--- src/rtl/serial_add_arb_if.sv ---
// rtl/serial_add_arb_if.sv - request/operand/result bundle for the bit-serial shared adder
interface serial_add_arb_if #(
  parameter int WIDTH = 8
);
  logic             req0;
  logic             req1;
  logic [WIDTH-1:0] a0;
  logic [WIDTH-1:0] b0;
  logic [WIDTH-1:0] a1;
  logic [WIDTH-1:0] b1;
  logic             cin0;
  logic             cin1;
  logic             gnt0;
  logic             gnt1;
  logic             busy;
  logic             done;
  logic [WIDTH-1:0] sum;
  logic             cout;
  logic             owner;

  modport master (
    output req0, req1, a0, b0, a1, b1, cin0, cin1,
    input  gnt0, gnt1, busy, done, sum, cout, owner
  );

  modport slave (
    input  req0, req1, a0, b0, a1, b1, cin0, cin1,
    output gnt0, gnt1, busy, done, sum, cout, owner
  );
endinterface

--- src/rtl/serial_add_arb.sv ---
// rtl/serial_add_arb.sv - two-requester round-robin arbiter over one bit-serial full adder
module serial_add_arb #(
  parameter int WIDTH = 8
) (
  input logic           clk,
  input logic           rst_n,
  serial_add_arb_if.slave bus
);

  localparam int CW = (WIDTH > 1) ? $clog2(WIDTH) : 1;
  localparam logic [CW-1:0] LAST = CW'(WIDTH - 1);

  typedef enum logic [1:0] {IDLE, RUN, DONE} state_t;

  state_t           state_q, state_d;
  logic             prio_q, prio_d;
  logic [WIDTH-1:0] a_q;
  logic [WIDTH-1:0] b_q;
  logic             carry_q;
  logic [CW-1:0]    cnt_q;
  logic             cur_q;
  logic [WIDTH-1:0] sum_q;
  logic             cout_q;
  logic             owner_q;

  logic grant;
  logic win;
  logic gnt0, gnt1, busy, done;
  logic fa_s, fa_c;

  // The single shared full-adder cell.
  assign fa_s = a_q[0] ^ b_q[0] ^ carry_q;
  assign fa_c = (a_q[0] & b_q[0]) | (a_q[0] & carry_q) | (b_q[0] & carry_q);

  always_comb begin
    state_d = state_q;
    prio_d  = prio_q;
    grant   = 1'b0;
    win     = prio_q;
    gnt0    = 1'b0;
    gnt1    = 1'b0;
    busy    = 1'b0;
    done    = 1'b0;
    case (state_q)
      IDLE: begin
        // rst_n gating keeps grants low during an asserted async reset.
        if (rst_n && (bus.req0 || bus.req1)) begin
          grant   = 1'b1;
          win     = (bus.req0 && bus.req1) ? prio_q : bus.req1;
          gnt0    = ~win;
          gnt1    = win;
          prio_d  = ~win;
          state_d = RUN;
        end
      end
      RUN: begin
        busy = 1'b1;
        if (cnt_q == LAST) state_d = DONE;
      end
      DONE: begin
        busy    = 1'b1;
        done    = 1'b1;
        state_d = IDLE;
      end
      default: state_d = IDLE;
    endcase
  end

  always_ff @(posedge clk or negedge rst_n) begin
    if (!rst_n) begin
      state_q <= IDLE;
      prio_q  <= 1'b0;
    end else begin
      state_q <= state_d;
      prio_q  <= prio_d;
    end
  end

  // a_q doubles as the result shift register: sum bits enter at the MSB as operand bits leave the LSB.
  always_ff @(posedge clk or negedge rst_n) begin
    if (!rst_n) begin
      a_q     <= '0;
      b_q     <= '0;
      carry_q <= 1'b0;
      cnt_q   <= '0;
      cur_q   <= 1'b0;
      sum_q   <= '0;
      cout_q  <= 1'b0;
      owner_q <= 1'b0;
    end else if (grant) begin
      a_q     <= win ? bus.a1 : bus.a0;
      b_q     <= win ? bus.b1 : bus.b0;
      carry_q <= win ? bus.cin1 : bus.cin0;
      cnt_q   <= '0;
      cur_q   <= win;
    end else if (state_q == RUN) begin
      a_q     <= {fa_s, a_q[WIDTH-1:1]};
      b_q     <= b_q >> 1;
      carry_q <= fa_c;
      cnt_q   <= cnt_q + CW'(1);
      if (cnt_q == LAST) begin
        sum_q   <= {fa_s, a_q[WIDTH-1:1]};
        cout_q  <= fa_c;
        owner_q <= cur_q;
      end
    end
  end

  assign bus.gnt0  = gnt0;
  assign bus.gnt1  = gnt1;
  assign bus.busy  = busy;
  assign bus.done  = done;
  assign bus.sum   = sum_q;
  assign bus.cout  = cout_q;
  assign bus.owner = owner_q;

endmodule

--- src/flat_wrapper.sv ---
// flat-port wrapper written by rule: the top's interface ports become plain ports
module serial_add_arb_flat 
#(
  parameter int WIDTH = 8
)
  (clk, rst_n, bus_req0, bus_req1, bus_a0, bus_b0, bus_a1, bus_b1, bus_cin0, bus_cin1, bus_gnt0, bus_gnt1, bus_busy, bus_done, bus_sum, bus_cout, bus_owner);
  serial_add_arb_if #(.WIDTH(WIDTH)) bus_i ();
  input logic clk;
  input logic rst_n;
  input wire logic [$bits(bus_i.req0)-1:0] bus_req0;
  input wire logic [$bits(bus_i.req1)-1:0] bus_req1;
  input wire logic [$bits(bus_i.a0)-1:0] bus_a0;
  input wire logic [$bits(bus_i.b0)-1:0] bus_b0;
  input wire logic [$bits(bus_i.a1)-1:0] bus_a1;
  input wire logic [$bits(bus_i.b1)-1:0] bus_b1;
  input wire logic [$bits(bus_i.cin0)-1:0] bus_cin0;
  input wire logic [$bits(bus_i.cin1)-1:0] bus_cin1;
  output wire logic [$bits(bus_i.gnt0)-1:0] bus_gnt0;
  output wire logic [$bits(bus_i.gnt1)-1:0] bus_gnt1;
  output wire logic [$bits(bus_i.busy)-1:0] bus_busy;
  output wire logic [$bits(bus_i.done)-1:0] bus_done;
  output wire logic [$bits(bus_i.sum)-1:0] bus_sum;
  output wire logic [$bits(bus_i.cout)-1:0] bus_cout;
  output wire logic [$bits(bus_i.owner)-1:0] bus_owner;
  assign bus_i.req0 = bus_req0;
  assign bus_i.req1 = bus_req1;
  assign bus_i.a0 = bus_a0;
  assign bus_i.b0 = bus_b0;
  assign bus_i.a1 = bus_a1;
  assign bus_i.b1 = bus_b1;
  assign bus_i.cin0 = bus_cin0;
  assign bus_i.cin1 = bus_cin1;
  assign bus_gnt0 = bus_i.gnt0;
  assign bus_gnt1 = bus_i.gnt1;
  assign bus_busy = bus_i.busy;
  assign bus_done = bus_i.done;
  assign bus_sum = bus_i.sum;
  assign bus_cout = bus_i.cout;
  assign bus_owner = bus_i.owner;
  serial_add_arb #(.WIDTH(WIDTH)) u_core (.clk(clk), .rst_n(rst_n), .bus(bus_i));
endmodule
--- config.mk ---
export PLATFORM = asap7
export DESIGN_NAME = serial_add_arb_flat
export DESIGN_NICKNAME = d
export VERILOG_FILES = /design/src/rtl/serial_add_arb_if.sv /design/src/rtl/serial_add_arb.sv /design/src/flat_wrapper.sv
export SDC_FILE = /design/constraint.sdc
export NUM_CORES = 1
export LEC_CHECK = 0
export BUFFER_PORTS_ARGS = -buffer_cell BUFx4_ASAP7_75t_R
export CORE_UTILIZATION = 38
export CORNER = TC
export CTS_CLUSTER_SIZE = 40
export DETAILED_ROUTE_END_ITERATION = 6
export PLACE_DENSITY = 0.65
export SLEW_MARGIN = 20
export SYNTH_ARGS = -nofsm -noshare
export SYNTH_HDL_FRONTEND = slang
export SYNTH_SLANG_ARGS = --single-unit
export TNS_END_PERCENT = 100
--- constraint.sdc ---
# times in ps, capacitances in fF
create_clock -name clk -period 580 [get_ports clk]
set_input_delay 29 -clock clk [delete_from_list [all_inputs] [get_ports clk]]
set_output_delay 29 -clock clk [all_outputs]
set_load 10 [all_outputs]
## Yosys cells after proc, flatten, opt, wreduce, memory -nomap -nowiden

Cells that the tools add are included.

- Logic and storage cells: 59
- Output and inout port bits: 14
- Flip-flop bits (word level): 34
- Bits of input ports: 38

- Multiplexer cells: 25
- Bitwise operators: 9
- Add/sub/neg operators: 1
- Equal/unequal tests: 5
- Reduce and logical (&&, ||, !) cells: 9

Operator list:

| operator | number |
|---|---|
| 8-bit two-way mux | 6 |
| 1-bit two-way mux | 14 |
| 3-bit two-way mux | 2 |
| 2-bit two-way mux | 2 |
| 2-bit by 1-bit inequality test with 1-bit output (second input constant) | 2 |
| 2-bit one-hot mux with 2 select lines | 1 |
| 2-bit AND reduction | 2 |
| 3-bit by 1-bit adder with 3-bit output (second input constant) | 1 |
| 1-bit bitwise AND | 3 |
| 3-bit == test (second input constant) | 1 |
| 3-bit AND reduction | 1 |
| 2-bit by 1-bit == test with 1-bit output (second input constant) | 1 |
| 2-bit == test (second input constant) | 1 |
| 1-bit logical AND | 2 |
| 2-bit logical NOT | 1 |
| 1-bit inverter | 2 |
| 1-bit OR | 2 |
| 2-bit nonzero test | 1 |
| 2-bit OR reduction | 1 |
| 1-bit XOR | 2 |
| 1-bit logical OR | 1 |

## Logic depth before layout (Yosys ltp)

Gate-level depths: netlist of the first run.

- Word-level depth: 6
- Gate-level depth with buffers: 7
- Gate-level depth less buffers: 5

## Worst setup path before layout of the first run

OpenSTA, ideal clock, no wires.

- Kind: flip-flop to flip-flop
- Start point: register u_core.state_q[0]
- End point: register u_core.a_q[6]
- Setup slack: 322.2 ps
- Cell stages (with the launch flop): 7
- Arrival time: 239.0 ps
- Cell sequence: DFFASRHQNx1 -> AND3x4 -> BUFx4f -> AOI21x1 -> BUFx6f -> OA222x2 -> OA21x2

- Cells in the longest elaborated chain, start to end: 4
- Elaborated cells on any way between the ends: 7

Ends and longest elaborated chain:

| element | line | source |
|---|---|---|
| start: declaration | serial_add_arb.sv:15 | `state_t state_q, state_d;` |
| start signal: assignment | serial_add_arb.sv:74 | `state_q <= state_d;` |
| 2-bit logical NOT | serial_add_arb.sv:44 | `case (state_q)` |
| 1-bit two-way mux | serial_add_arb.sv:44 |  |
| 8-bit two-way mux | serial_add_arb.sv:91 | `a_q <= win ? bus.a1 : bus.a0;` |
| 8-bit two-way mux | serial_add_arb.sv:90 | `end else if (grant) begin` |
| end signal: assignment | serial_add_arb.sv:91 |  |
| end signal: assignment | serial_add_arb.sv:97 | `a_q <= {fa_s, a_q[WIDTH-1:1]};` |
| end: declaration | serial_add_arb.sv:17 | `logic [WIDTH-1:0] a_q;` |

Several ways; a longest one is shown, not always the timed one.
A chain may end at the register's enable or synchronous reset.

## Worst setup path in the final report of the first run

- Start point: register u_core.state_q[1]
- End point: output bus_gnt0

- Cells in the longest elaborated chain, start to end: 2

Ends and longest elaborated chain:

| element | line | source |
|---|---|---|
| 2-bit logical NOT | serial_add_arb.sv:44 |  |
| 1-bit two-way mux | serial_add_arb.sv:44 |  |
| end: declaration | flat_wrapper.sv:18 | `output wire logic [$bits(bus_i.gnt0)-1:0] bus_gnt0;` |

No other way between the ends.

==> impl_metrics.csv, run 1 <==
group,metric,value,unit
worst_setup_path,path_class,"reg -> out",
clocking,cts_buffers,5,
power,power_density,10300,mW/mm2
synthesis,synth.distinct_cells,27,
sta,rsz0062_at_grt,"no",
drt,vias,2538,
drt,drt_pass1_iterations,3,
worst_setup_path,path_buf_inv,1,
power,leakage,30.6,nW
sta,worstMarginPinSlew,212,ps
global_route,grt.total_usage,0.0645,
sta,fin_tns_setup,0,ps
floorplanning,fp-row-count,34,
worst_setup_path,worst_path_max_delay_cell,"DFFASRHQNx1",
clocking,cts.repair.resized,0,
worst_setup_path,crit_path_cell_trace,"AND3x4 > OA211x2 > BUFx4",
floorplanning,initial_core_util,0.392,
worst_setup_path,cp_max_fo,22,
sta,timing.final.crit_share,0.744,
floorplanning,die_y,11.4,um
synthesis,synthCells,258,
worst_setup_path,cp-end-kind,"output pin",
sta,holdWs,13.6,ps
finish,drive_above_1_share,0.393,
finish,finish.instance_area,41.3,um2
synthesis,synth_area_per_cell,0.131,um2
finish,area_delta_synth_final,22.4,%
drt,drt_iter0_drc,59,
drt,routed_wl,683,um
floorplanning,core_area,86.3,um2
drt,via_per_inst,6.33,
clocking,cts_root_buf,"BUFx2",
sta,skew,5.22,ps
synthesis,ys_ff_latch,34,
synthesis,yosysWarnings,1,
sta,slew_headroom,0.337,
placement,port_buffers,51,
clocking,cts_buffer_depth,2,
global_route,grt_overflow,0,
sta,finalCriticalPeriod,432,ps
synthesis,synth_area,33.8,um2
sta,finalHoldViolCount,0,
power,vdd.ir_drop.worst,2.54,mV
worst_setup_path,rrSetupSlack,187,ps
global_route,grt_pass1_vias,2376,
sta,finalMaxSlewViolations,0,
clocking,clock_latency,54,ps
worst_setup_path,cp-start-kind,"flip-flop",
drt,detail_route.drc_violations,0,
sta,fmax,2320,MHz
floorplanning,dieArea,131,um2
worst_setup_path,arrival,403,ps
placement,gp_congestion,0.513,
synthesis,synth_seq_area_share,0.382,
clocking,cts_sinks,34,
placement,hpwlAfterDp,495,um
floorplanning,die_w,11.4,um
drt,route.detailed.wl_per_inst,1.70,um
global_route,grt_max_degree,39,
finish,antenna_cells,0,
worst_setup_path,max_stage_delay,140,ps
placement,placed_cell_area,40.5,um2
worst_setup_path,critPathRequiredTime,551,ps
min_path,min_path_type,"in -> reg",
clocking,cts_tree,"built",
finish,fillers,492,
sta,setup_viol,0,
worst_setup_path,cp_top_family,"flip-flops",
global_route,grt_pass1_wl,1120,um
job,drv_cap,0,
clocking,htree_num_levels,2,
status,status,"complete, no violations",
clocking,cts_setup_buffers,0,
clocking,clk_pin_slew,37,ps
finish,finalNetCount,371,
drt,drtAntennaViolNets,0,
floorplanning,ios,52,
[per-layer routing]
layer / vias to the layer above / wire (um) / global-route usage
M1: 993 / - / -
M3: 133 / 311 / 0.121
M6: 0 / 0 / 0
M2: 1382 / 288 / 0.153
M4: 30 / 57 / 0.0192
M5: 0 / 25 / 0.0243
M7: - / 0 / 0
[synth_stat cells]
| cell type | n | area [um2] |
|---|---|---|
| TIEHIx1 | 1 | 0.0437 |
| OA21x2 | 18 | 1.84 |
| BUFx2 | 12 | 0.875 |
| AO22x1 | 1 | 0.131 |
| NAND2x1 | 51 | 4.46 |
| BUFx4f | 1 | 0.117 |
| OAI21x1 | 2 | 0.233 |
| AND3x4 | 1 | 0.204 |
| FAx1 | 1 | 0.204 |
| AND2x2 | 11 | 0.962 |
| BUFx12f | 1 | 0.262 |
| OR4x1 | 1 | 0.102 |
| AND3x1 | 3 | 0.262 |
| BUFx6f | 2 | 0.292 |
| OA222x2 | 16 | 2.80 |
| INVx1 | 37 | 1.62 |
| BUFx3 | 4 | 0.350 |
| AND4x1 | 1 | 0.102 |
| AO21x1 | 24 | 2.10 |
| AO32x1 | 1 | 0.117 |
| OR2x2 | 3 | 0.262 |
| INVx2 | 2 | 0.117 |
| OR3x1 | 1 | 0.0875 |
| NOR2x1 | 1 | 0.0875 |
| DFFASRHQNx1 | 34 | 12.9 |
| OA211x2 | 18 | 2.10 |
| AOI21x1 | 10 | 1.17 |
[what timing repair did]
action | CTS | global route
hold buffers | 2 | 1
setup endpoints to repair | 0 | 0
endpoints found under the hold margin | 34 | 5
[layout by cell type (no fill, tap or decap), drive strengths merged, types with 2 or more instances in the layout]
cell | synthesis | routed
NAND2 | 51 | 51
OR2 | 3 | 3
BUF | 20 | 59
OA211 | 18 | 18
OA222 | 16 | 16
AOI21 | 10 | 10
DFFASRHQN | 34 | 34
OA21 | 18 | 18
AND3 | 4 | 4
OAI21 | 2 | 2
AO21 | 24 | 24
INV | 39 | 42
TIEHI | 1 | 34
AND2 | 11 | 11
[layout make-up]
type / instances / area, um2 / area share
Multi-Input combinational cell: 164 / 17.2 / 0.416
Sequential cell: 34 / 12.9 / 0.312
Timing Repair Buffer: 54 / 5.42 / 0.131
Tap cell: 68 / 1.98 / 0.0480
Inverter: 39 / 1.74 / 0.0420
Tie cell: 34 / 1.49 / 0.0360
Clock buffer: 5 / 0.365 / 0.00882
Clock inverter: 3 / 0.248 / 0.00599
[worst min-delay path: stages]
cell    delay, ps
BUFx4          22
AO32x1         19
AO22x1         19
[path summary, 6_finish.rpt]
path | from | to | cells after the start
setup / recovery | u_core.state_q[1] | bus_gnt0 | 3
hold / removal | bus_b0[7] | u_core.b_q[7] | 3
setup reg to reg | u_core.state_q[1] | u_core.b_q[6] | 4
hold reg to reg | u_core.a_q[3] | u_core.bus.sum[2] | 1
max in group asynchronous | rst_n | u_core.b_q[3] | 4
min in group asynchronous | rst_n | u_core.b_q[2] | 3
[report_power, final]
part,internal (mW),switching [mW]
logic,0.110,0.132
clock network,0.0112,0.0268
registers,0.117,0.0300
total,0.238,0.189
[per-stage QoR]
| step | power, mW | std cells | worst slack [ps] | util |
|---|---|---|---|---|
| floorplan | 0.355 | 291 | 322 | - |
| global placement | 0.390 | 390 | 202 | 0.470 |
| detailed placement | 0.391 | 390 | 200 | 0.470 |
| CTS | 0.428 | 400 | 151 | 0.479 |
| global route | 0.443 | 401 | 137 | 0.479 |
| finish | 0.427 | 401 | 148 | 0.479 |
[cell families (layout without fill, tap and decap cells)]
logic type                 Yosys count  after routing  share of synthesized area
AOI/OAI and AO/OA                   90             90                      0.310
buffers and inverters               59            101                      0.107
DFF                                 34             34                      0.382
adders and majority gates            1              1                    0.00604
other                                1             34                    0.00129
and+or+nand+nor                     73             73                      0.193
[registers in the layout (all words and copies together), names as in the netlist]
name and count:
u_core.b_q 8, u_core.bus.owner 1, u_core.bus.sum 8, u_core.bus.cout 1
u_core.prio_q 1, u_core.cnt_q 3, u_core.cur_q 1, u_core.carry_q 1
u_core.a_q 8, u_core.state_q 2
Power figures use the tool's default switching activity.
==> inputs of run 2 (changes only) <==
clock period = 410 ps   (was 580 ps; I/O delays follow)
==> run 2 against run 1 <==
  * Via count fell by 2.9%
  * Core utilization rose by 0.39 points
  * Final cell count rose by 0.25%
  * Flip-flop and latch count did not move
  * Clock power rose by 78%
  * Sequential share of layout area fell by 0.25 points
  * Die area did not move
  * Largest cell class unchanged
  * Highest routed layer unchanged
==> impl_metrics.csv, run 2 (same netlist as run 1, synthesis figures left out) <==
group,metric,value,unit
status,status,"complete, no violations",
clocking,clk_pin_slew,34,ps
finish,ff_latch_area,12.9,um2
sta,slew_headroom,0.519,
floorplanning,core_area,86.3,um2
power,swShare,0.423,
power,power_frac_comb,0.557,
drt,drtAntennaViolNets,0,
clocking,cts_buffer_depth,2,
power,power_frac_clock,0.110,
floorplanning,die_w,11.4,um
clocking,clock_latency,52,ps
floorplanning,die_y,11.4,um
finish,drive_above_1_share,0.395,
power,power_density,14800,mW/mm2
floorplanning,ios,52,
min_path,holdPathStages,3,
power,vdd.ir_drop.worst,3.45,mV
placement,port_buffers,51,
min_path,hold_start,"bus_b0[7]",
clocking,cts.repair.resized,0,
finish,layout_common_cells,"51 x NAND2x1, 51 x BUFx4, 37 x INVx1",
finish,finalNetCount,372,
drt,via_per_inst,6.13,
sta,finalHoldViolCount,0,
global_route,grt_pass1_vias,2381,
worst_setup_path,cp_max_fo,22,
drt,drt_pass1_iterations,3,
drt,detail_route.drc_violations,0,
power,power_frac_seq,0.333,
clocking,cts_root_buf,"BUFx2",
power,switchingPower,0.261,mW
power,internal-power,0.356,mW
sta,rsz0062_at_grt,"no",
drt,drt_iter0_drc,56,
global_route,grt_pass1_wl,1130,um
drt,routed_wl,676,um
sta,skew,5.85,ps
finish,fillers,463,
floorplanning,fp-row-count,34,
worst_setup_path,reg2reg_from,"u_core.state_q[1]",
min_path,holdPathEnd,"u_core.b_q[7]",
sta,worstMarginPinSlew,154,ps
floorplanning,dieArea,131,um2
sta,setup_viol,0,
global_route,grt_overflow,0,
worst_setup_path,reg2regPathDepth,4,
clocking,cts_sinks,34,
worst_setup_path,critPathRequiredTime,390,ps
worst_setup_path,max_stage_delay,99,ps
drt,route.detailed.wl_per_inst,1.68,um
worst_setup_path,path_class,"reg -> out",
sta,timing.final.crit_share,0.870,
finish,fin_cells,402,
worst_setup_path,cp-start-kind,"flip-flop",
drt,m3_length,301,um
floorplanning,initial_core_util,0.392,
worst_setup_path,worst_path_max_delay_cell,"DFFASRHQNx1",
global_route,grt.total_usage,0.0646,
power,leakage,31.3,nW
sta,fmax,2800,MHz
drt,m4_length,60,um
clocking,htree_num_levels,2,
drt,wl_m2,287,um
job,drv_cap,0,
sta,finalCriticalPeriod,357,ps
placement,hpwlAfterDp,494,um
worst_setup_path,arrival,336,ps
sta,finalMaxSlewViolations,0,
sta,fin_tns_setup,0,ps
worst_setup_path,rr_endpoint,"u_core.b_q[6]",
clocking,cts_buffers,5,
placement,gp_congestion,0.555,
worst_setup_path,crit_path_cell_trace,"AND3x4 > OA211x2 > BUFx4",
finish,multi_input_area,17.2,um2
drt,vias,2465,
worst_setup_path,cp-end-kind,"output pin",
finish,area_delta_synth_final,23.4,%
global_route,grt_max_degree,39,
clocking,cts_tree,"built",
min_path,min_path_type,"in -> reg",
placement,dp_cells,392,
finish,antenna_cells,0,
worst_setup_path,rrSetupSlack,84,ps
run 2: worst max-delay path: cells and delay by family, from the launching register on:
family,cells,cell delay (ps)
AND/OR/NAND/NOR,1,59
AO/OA/AOI/OAI,1,66
flip-flops,1,99
buffers and inverters,1,52
run 2: how the worst max path moves through the flow:
| stage | slack (ps) | start | to | cells after the start |
|---|---|---|---|---|
| detailed placement | 93 | u_core.state_q[1] | u_core.b_q[6] | 4 |
| floorplan | 152 | u_core.state_q[0] | u_core.a_q[6] | 6 |
| global placement | 96 | u_core.state_q[1] | u_core.b_q[6] | 4 |
| global route | 42 | u_core.state_q[1] | bus_gnt0 | 3 |
| finish | 53 | u_core.state_q[1] | bus_gnt0 | 3 |
| CTS | 55 | u_core.state_q[1] | bus_gnt0 | 3 |
run 2: area by class of cell:
cell class | count | share of cell area
Clock inverter | 1 | 0.00175
Sequential cell | 34 | 0.309
Tie cell | 34 | 0.0357
Timing Repair Buffer | 55 | 0.133
Multi-Input combinational cell | 164 | 0.413
Clock buffer | 7 | 0.0185
Tap cell | 68 | 0.0476
Inverter | 39 | 0.0416
run 2: through the flow:
stage                     hold WS, ps  total power [mW]   util  setup slack, ps  instance area, um2
after floorplan                -0.663             0.502      -              152                35.2
after global placement           41.7             0.552  0.472             96.1                40.7
after detailed placement         40.9             0.553  0.472             92.7                40.7
after CTS                        9.01             0.619  0.483             55.5                41.7
after global routing             7.40             0.640  0.483             42.5                41.7
final                            8.84             0.617  0.483             53.2                41.7
run 2: metal layers:
metal | track usage | part of all wire | vias up
M7 | 0 | 0 | -
M6 | 0 | 0 | 0
M2 | 0.155 | 0.42 | 1321
M5 | 0.0236 | 0.040 | 0
M3 | 0.120 | 0.45 | 122
M4 | 0.0195 | 0.089 | 27
M1 | - | - | 995
run 2: power by group through the flow:
stage	registers [mW]	clock network (mW)	logic, mW
after global routing	0.209	0.0714	0.359
after CTS	0.206	0.0688	0.345
after global placement	0.208	0	0.344
final	0.205	0.0678	0.344
after detailed placement	0.209	0	0.343
after floorplan	0.202	0	0.300
run 2: what timing repair did:
action / CTS / global route
hold endpoints to repair: 34 / 0
setup buffers: 0 / 0
hold buffers: 2 / 0
==> inputs of run 3 (changes only) <==
CAP_MARGIN = 0   (was unset)
CORE_MARGIN = 1.5   (was unset)
GPL_TIMING_DRIVEN = 0   (was unset)
==> run 3 against run 2 <==
  * Non-clock buffer count grew 18
  * Count of clock-buffer cells in the layout down 2
  * Cell area grew 3.6%
  * Die area rose by 18%
  * Setup slack gained 33 ps
  * Global-route usage down 0.66 points
  * Core utilization is 1.7 points higher
  * Critical path type unchanged
==> impl_metrics.csv, run 3 (same netlist as run 1, synthesis figures left out) <==
group,metric,value,unit
power,total_power,0.618,mW
floorplanning,fp-row-count,34,
worst_setup_path,crit_path_cell_trace,"AND3x4 > OA211x2 > BUFx6f > BUFx12f > BUFx4",
clocking,clk_pin_slew,36,ps
worst_setup_path,crit_start,"u_core.state_q[0]",
worst_setup_path,cp-start-kind,"flip-flop",
sta,skew,6.08,ps
drt,m3_length,328,um
clocking,cts_buffers,5,
worst_setup_path,critPathRequiredTime,390,ps
sta,setup_viol,0,
sta,finalCriticalPeriod,324,ps
global_route,grt_pass1_wl,1170,um
drt,drt_pass1_iterations,2,
worst_setup_path,cp_top_family,"flip-flops",
clocking,cts_tree,"built",
sta,fmax,3090,MHz
global_route,grt.total_usage,0.0579,
floorplanning,ios,52,
job,drv_cap,0,
status,status,"complete, no violations",
worst_setup_path,worst_path_max_delay_cell,"DFFASRHQNx1",
power,switchingPower,0.268,mW
min_path,min_path_type,"in -> reg",
clocking,cts_buffer_depth,2,
power,power_frac_clock,0.086,
finish,antenna_cells,0,
power,power_frac_seq,0.331,
drt,detail_route.drc_violations,0,
finish,finalNetCount,390,
worst_setup_path,cp_max_fo,10,
floorplanning,core_area,86.3,um2
drt,routed_wl,727,um
placement,hpwlAfterDp,554,um
finish,layout_common_cells,"51 x NAND2x1, 51 x BUFx4, 37 x INVx1",
worst_setup_path,arrival,303,ps
worst_setup_path,max_stage_delay,88,ps
power,internal-power,0.350,mW
power,swShare,0.433,
sta,timing.final.crit_share,0.789,
power,vdd.ir_drop.worst,3.51,mV
global_route,grt_pass1_vias,2354,
drt,m4_length,69,um
power,leakage,33.7,nW
drt,drtAntennaViolNets,0,
drt,vias,2586,
drt,wl_m2,294,um
drt,via_per_inst,6.16,
clocking,htree_num_levels,2,
floorplanning,initial_core_util,0.392,
sta,finalMaxSlewViolations,0,
min_path,hold_start,"bus_b0[7]",
sta,holdWs,7.21,ps
power,power_frac_comb,0.582,
worst_setup_path,reg2reg_from,"u_core.state_q[0]",
floorplanning,dieArea,154,um2
global_route,grt_overflow,0,
worst_setup_path,path_class,"reg -> out",
placement,gp_congestion,0.516,
finish,area_delta_synth_final,27.8,%
worst_setup_path,cp-end-kind,"output pin",
power,power_density,14300,mW/mm2
sta,fin_tns_setup,0,ps
floorplanning,die_w,12.4,um
worst_setup_path,path_buf_inv,3,
sta,finalHoldViolCount,0,
sta,worstMarginPinSlew,151,ps
finish,drive_above_1_share,0.426,
clocking,cts_setup_buffers,0,
sta,slew_headroom,0.529,
clocking,clock_latency,55,ps
clocking,cts_root_buf,"BUFx2",
clocking,cts_sinks,34,
drt,route.detailed.wl_per_inst,1.73,um
drt,drt_iter0_drc,66,
sta,rsz0062_at_grt,"no",
global_route,grt_max_degree,35,
placement,port_buffers,51,
floorplanning,die_y,12.4,um
==> run 3: cell count changes in the layout (fill, tap and decap cells not counted), sizes merged <==
cell,change
BUF,+16
INV,+2
==> run 3: area by class of cell <==
| class | count | area, um2 |
|---|---|---|
| sequential | 34 | 12.9 |
| buffer | 20 | 1.90 |
| inverter | 39 | 1.74 |
| clock inverter | 3 | 0.248 |
| tap | 68 | 1.98 |
| timing repair buffer | 53 | 5.35 |
| multi-input combinational | 164 | 17.2 |
| fill | 490 | 43.1 |
| clock buffer | 5 | 0.365 |
| tie | 34 | 1.49 |
==> run 3: stage by stage <==
step / std cells / utilization / setup slack (ps) / area, um2
after global routing: 420 / 0.501 / 77.9 / 43.2
after floorplan: 291 / - / 152 / 35.2
after global placement: 410 / 0.492 / 118 / 42.4
final: 420 / 0.501 / 86.3 / 43.2
after CTS: 420 / 0.501 / 89.3 / 43.2
after detailed placement: 410 / 0.492 / 118 / 42.4
==> run 3: final timing paths <==
kind,end,slack [ps],cells after the start
hold reg to reg,u_core.bus.sum[6],56,1
max in group asynchronous,u_core.b_q[2],344,3
min in group asynchronous,u_core.bus.sum[2],29,3
setup reg to reg,u_core.b_q[0],116,6
setup / recovery,bus_gnt0,86,5
hold / removal,u_core.b_q[7],7,3
==> run 3: power by group through the flow <==
| stage | clock [mW] | sequential, mW | combinational [mW] |
|---|---|---|---|
| after floorplan | 0 | 0.202 | 0.300 |
| after global placement | 0 | 0.208 | 0.359 |
| after detailed placement | 0 | 0.208 | 0.360 |
| after CTS | 0.0539 | 0.205 | 0.361 |
| after global routing | 0.0566 | 0.209 | 0.376 |
| final | 0.0534 | 0.205 | 0.360 |
==> run 3: timing repair <==
action,4_1_cts,5_1_grt
hold buffers,2,0
resized for setup,0,0
hold endpoints to repair,34,0
==> run 3: worst reg2reg max path: stages (launching register included) <==
cell         delay (ps)
DFFASRHQNx1          88
AND3x4               41
BUFx4f               24
AOI21x1              32
BUFx6f               32
OA222x2              37
OA21x2               22
==> run 3: layer usage <==
layer,global-route usage,up-vias,part of all wire
M1,-,1032,-
M2,0.138,1377,0.40
M3,0.107,148,0.45
M4,0.0204,29,0.095
M5,0.0197,0,0.048
M6,0,0,0
M7,0,-,0
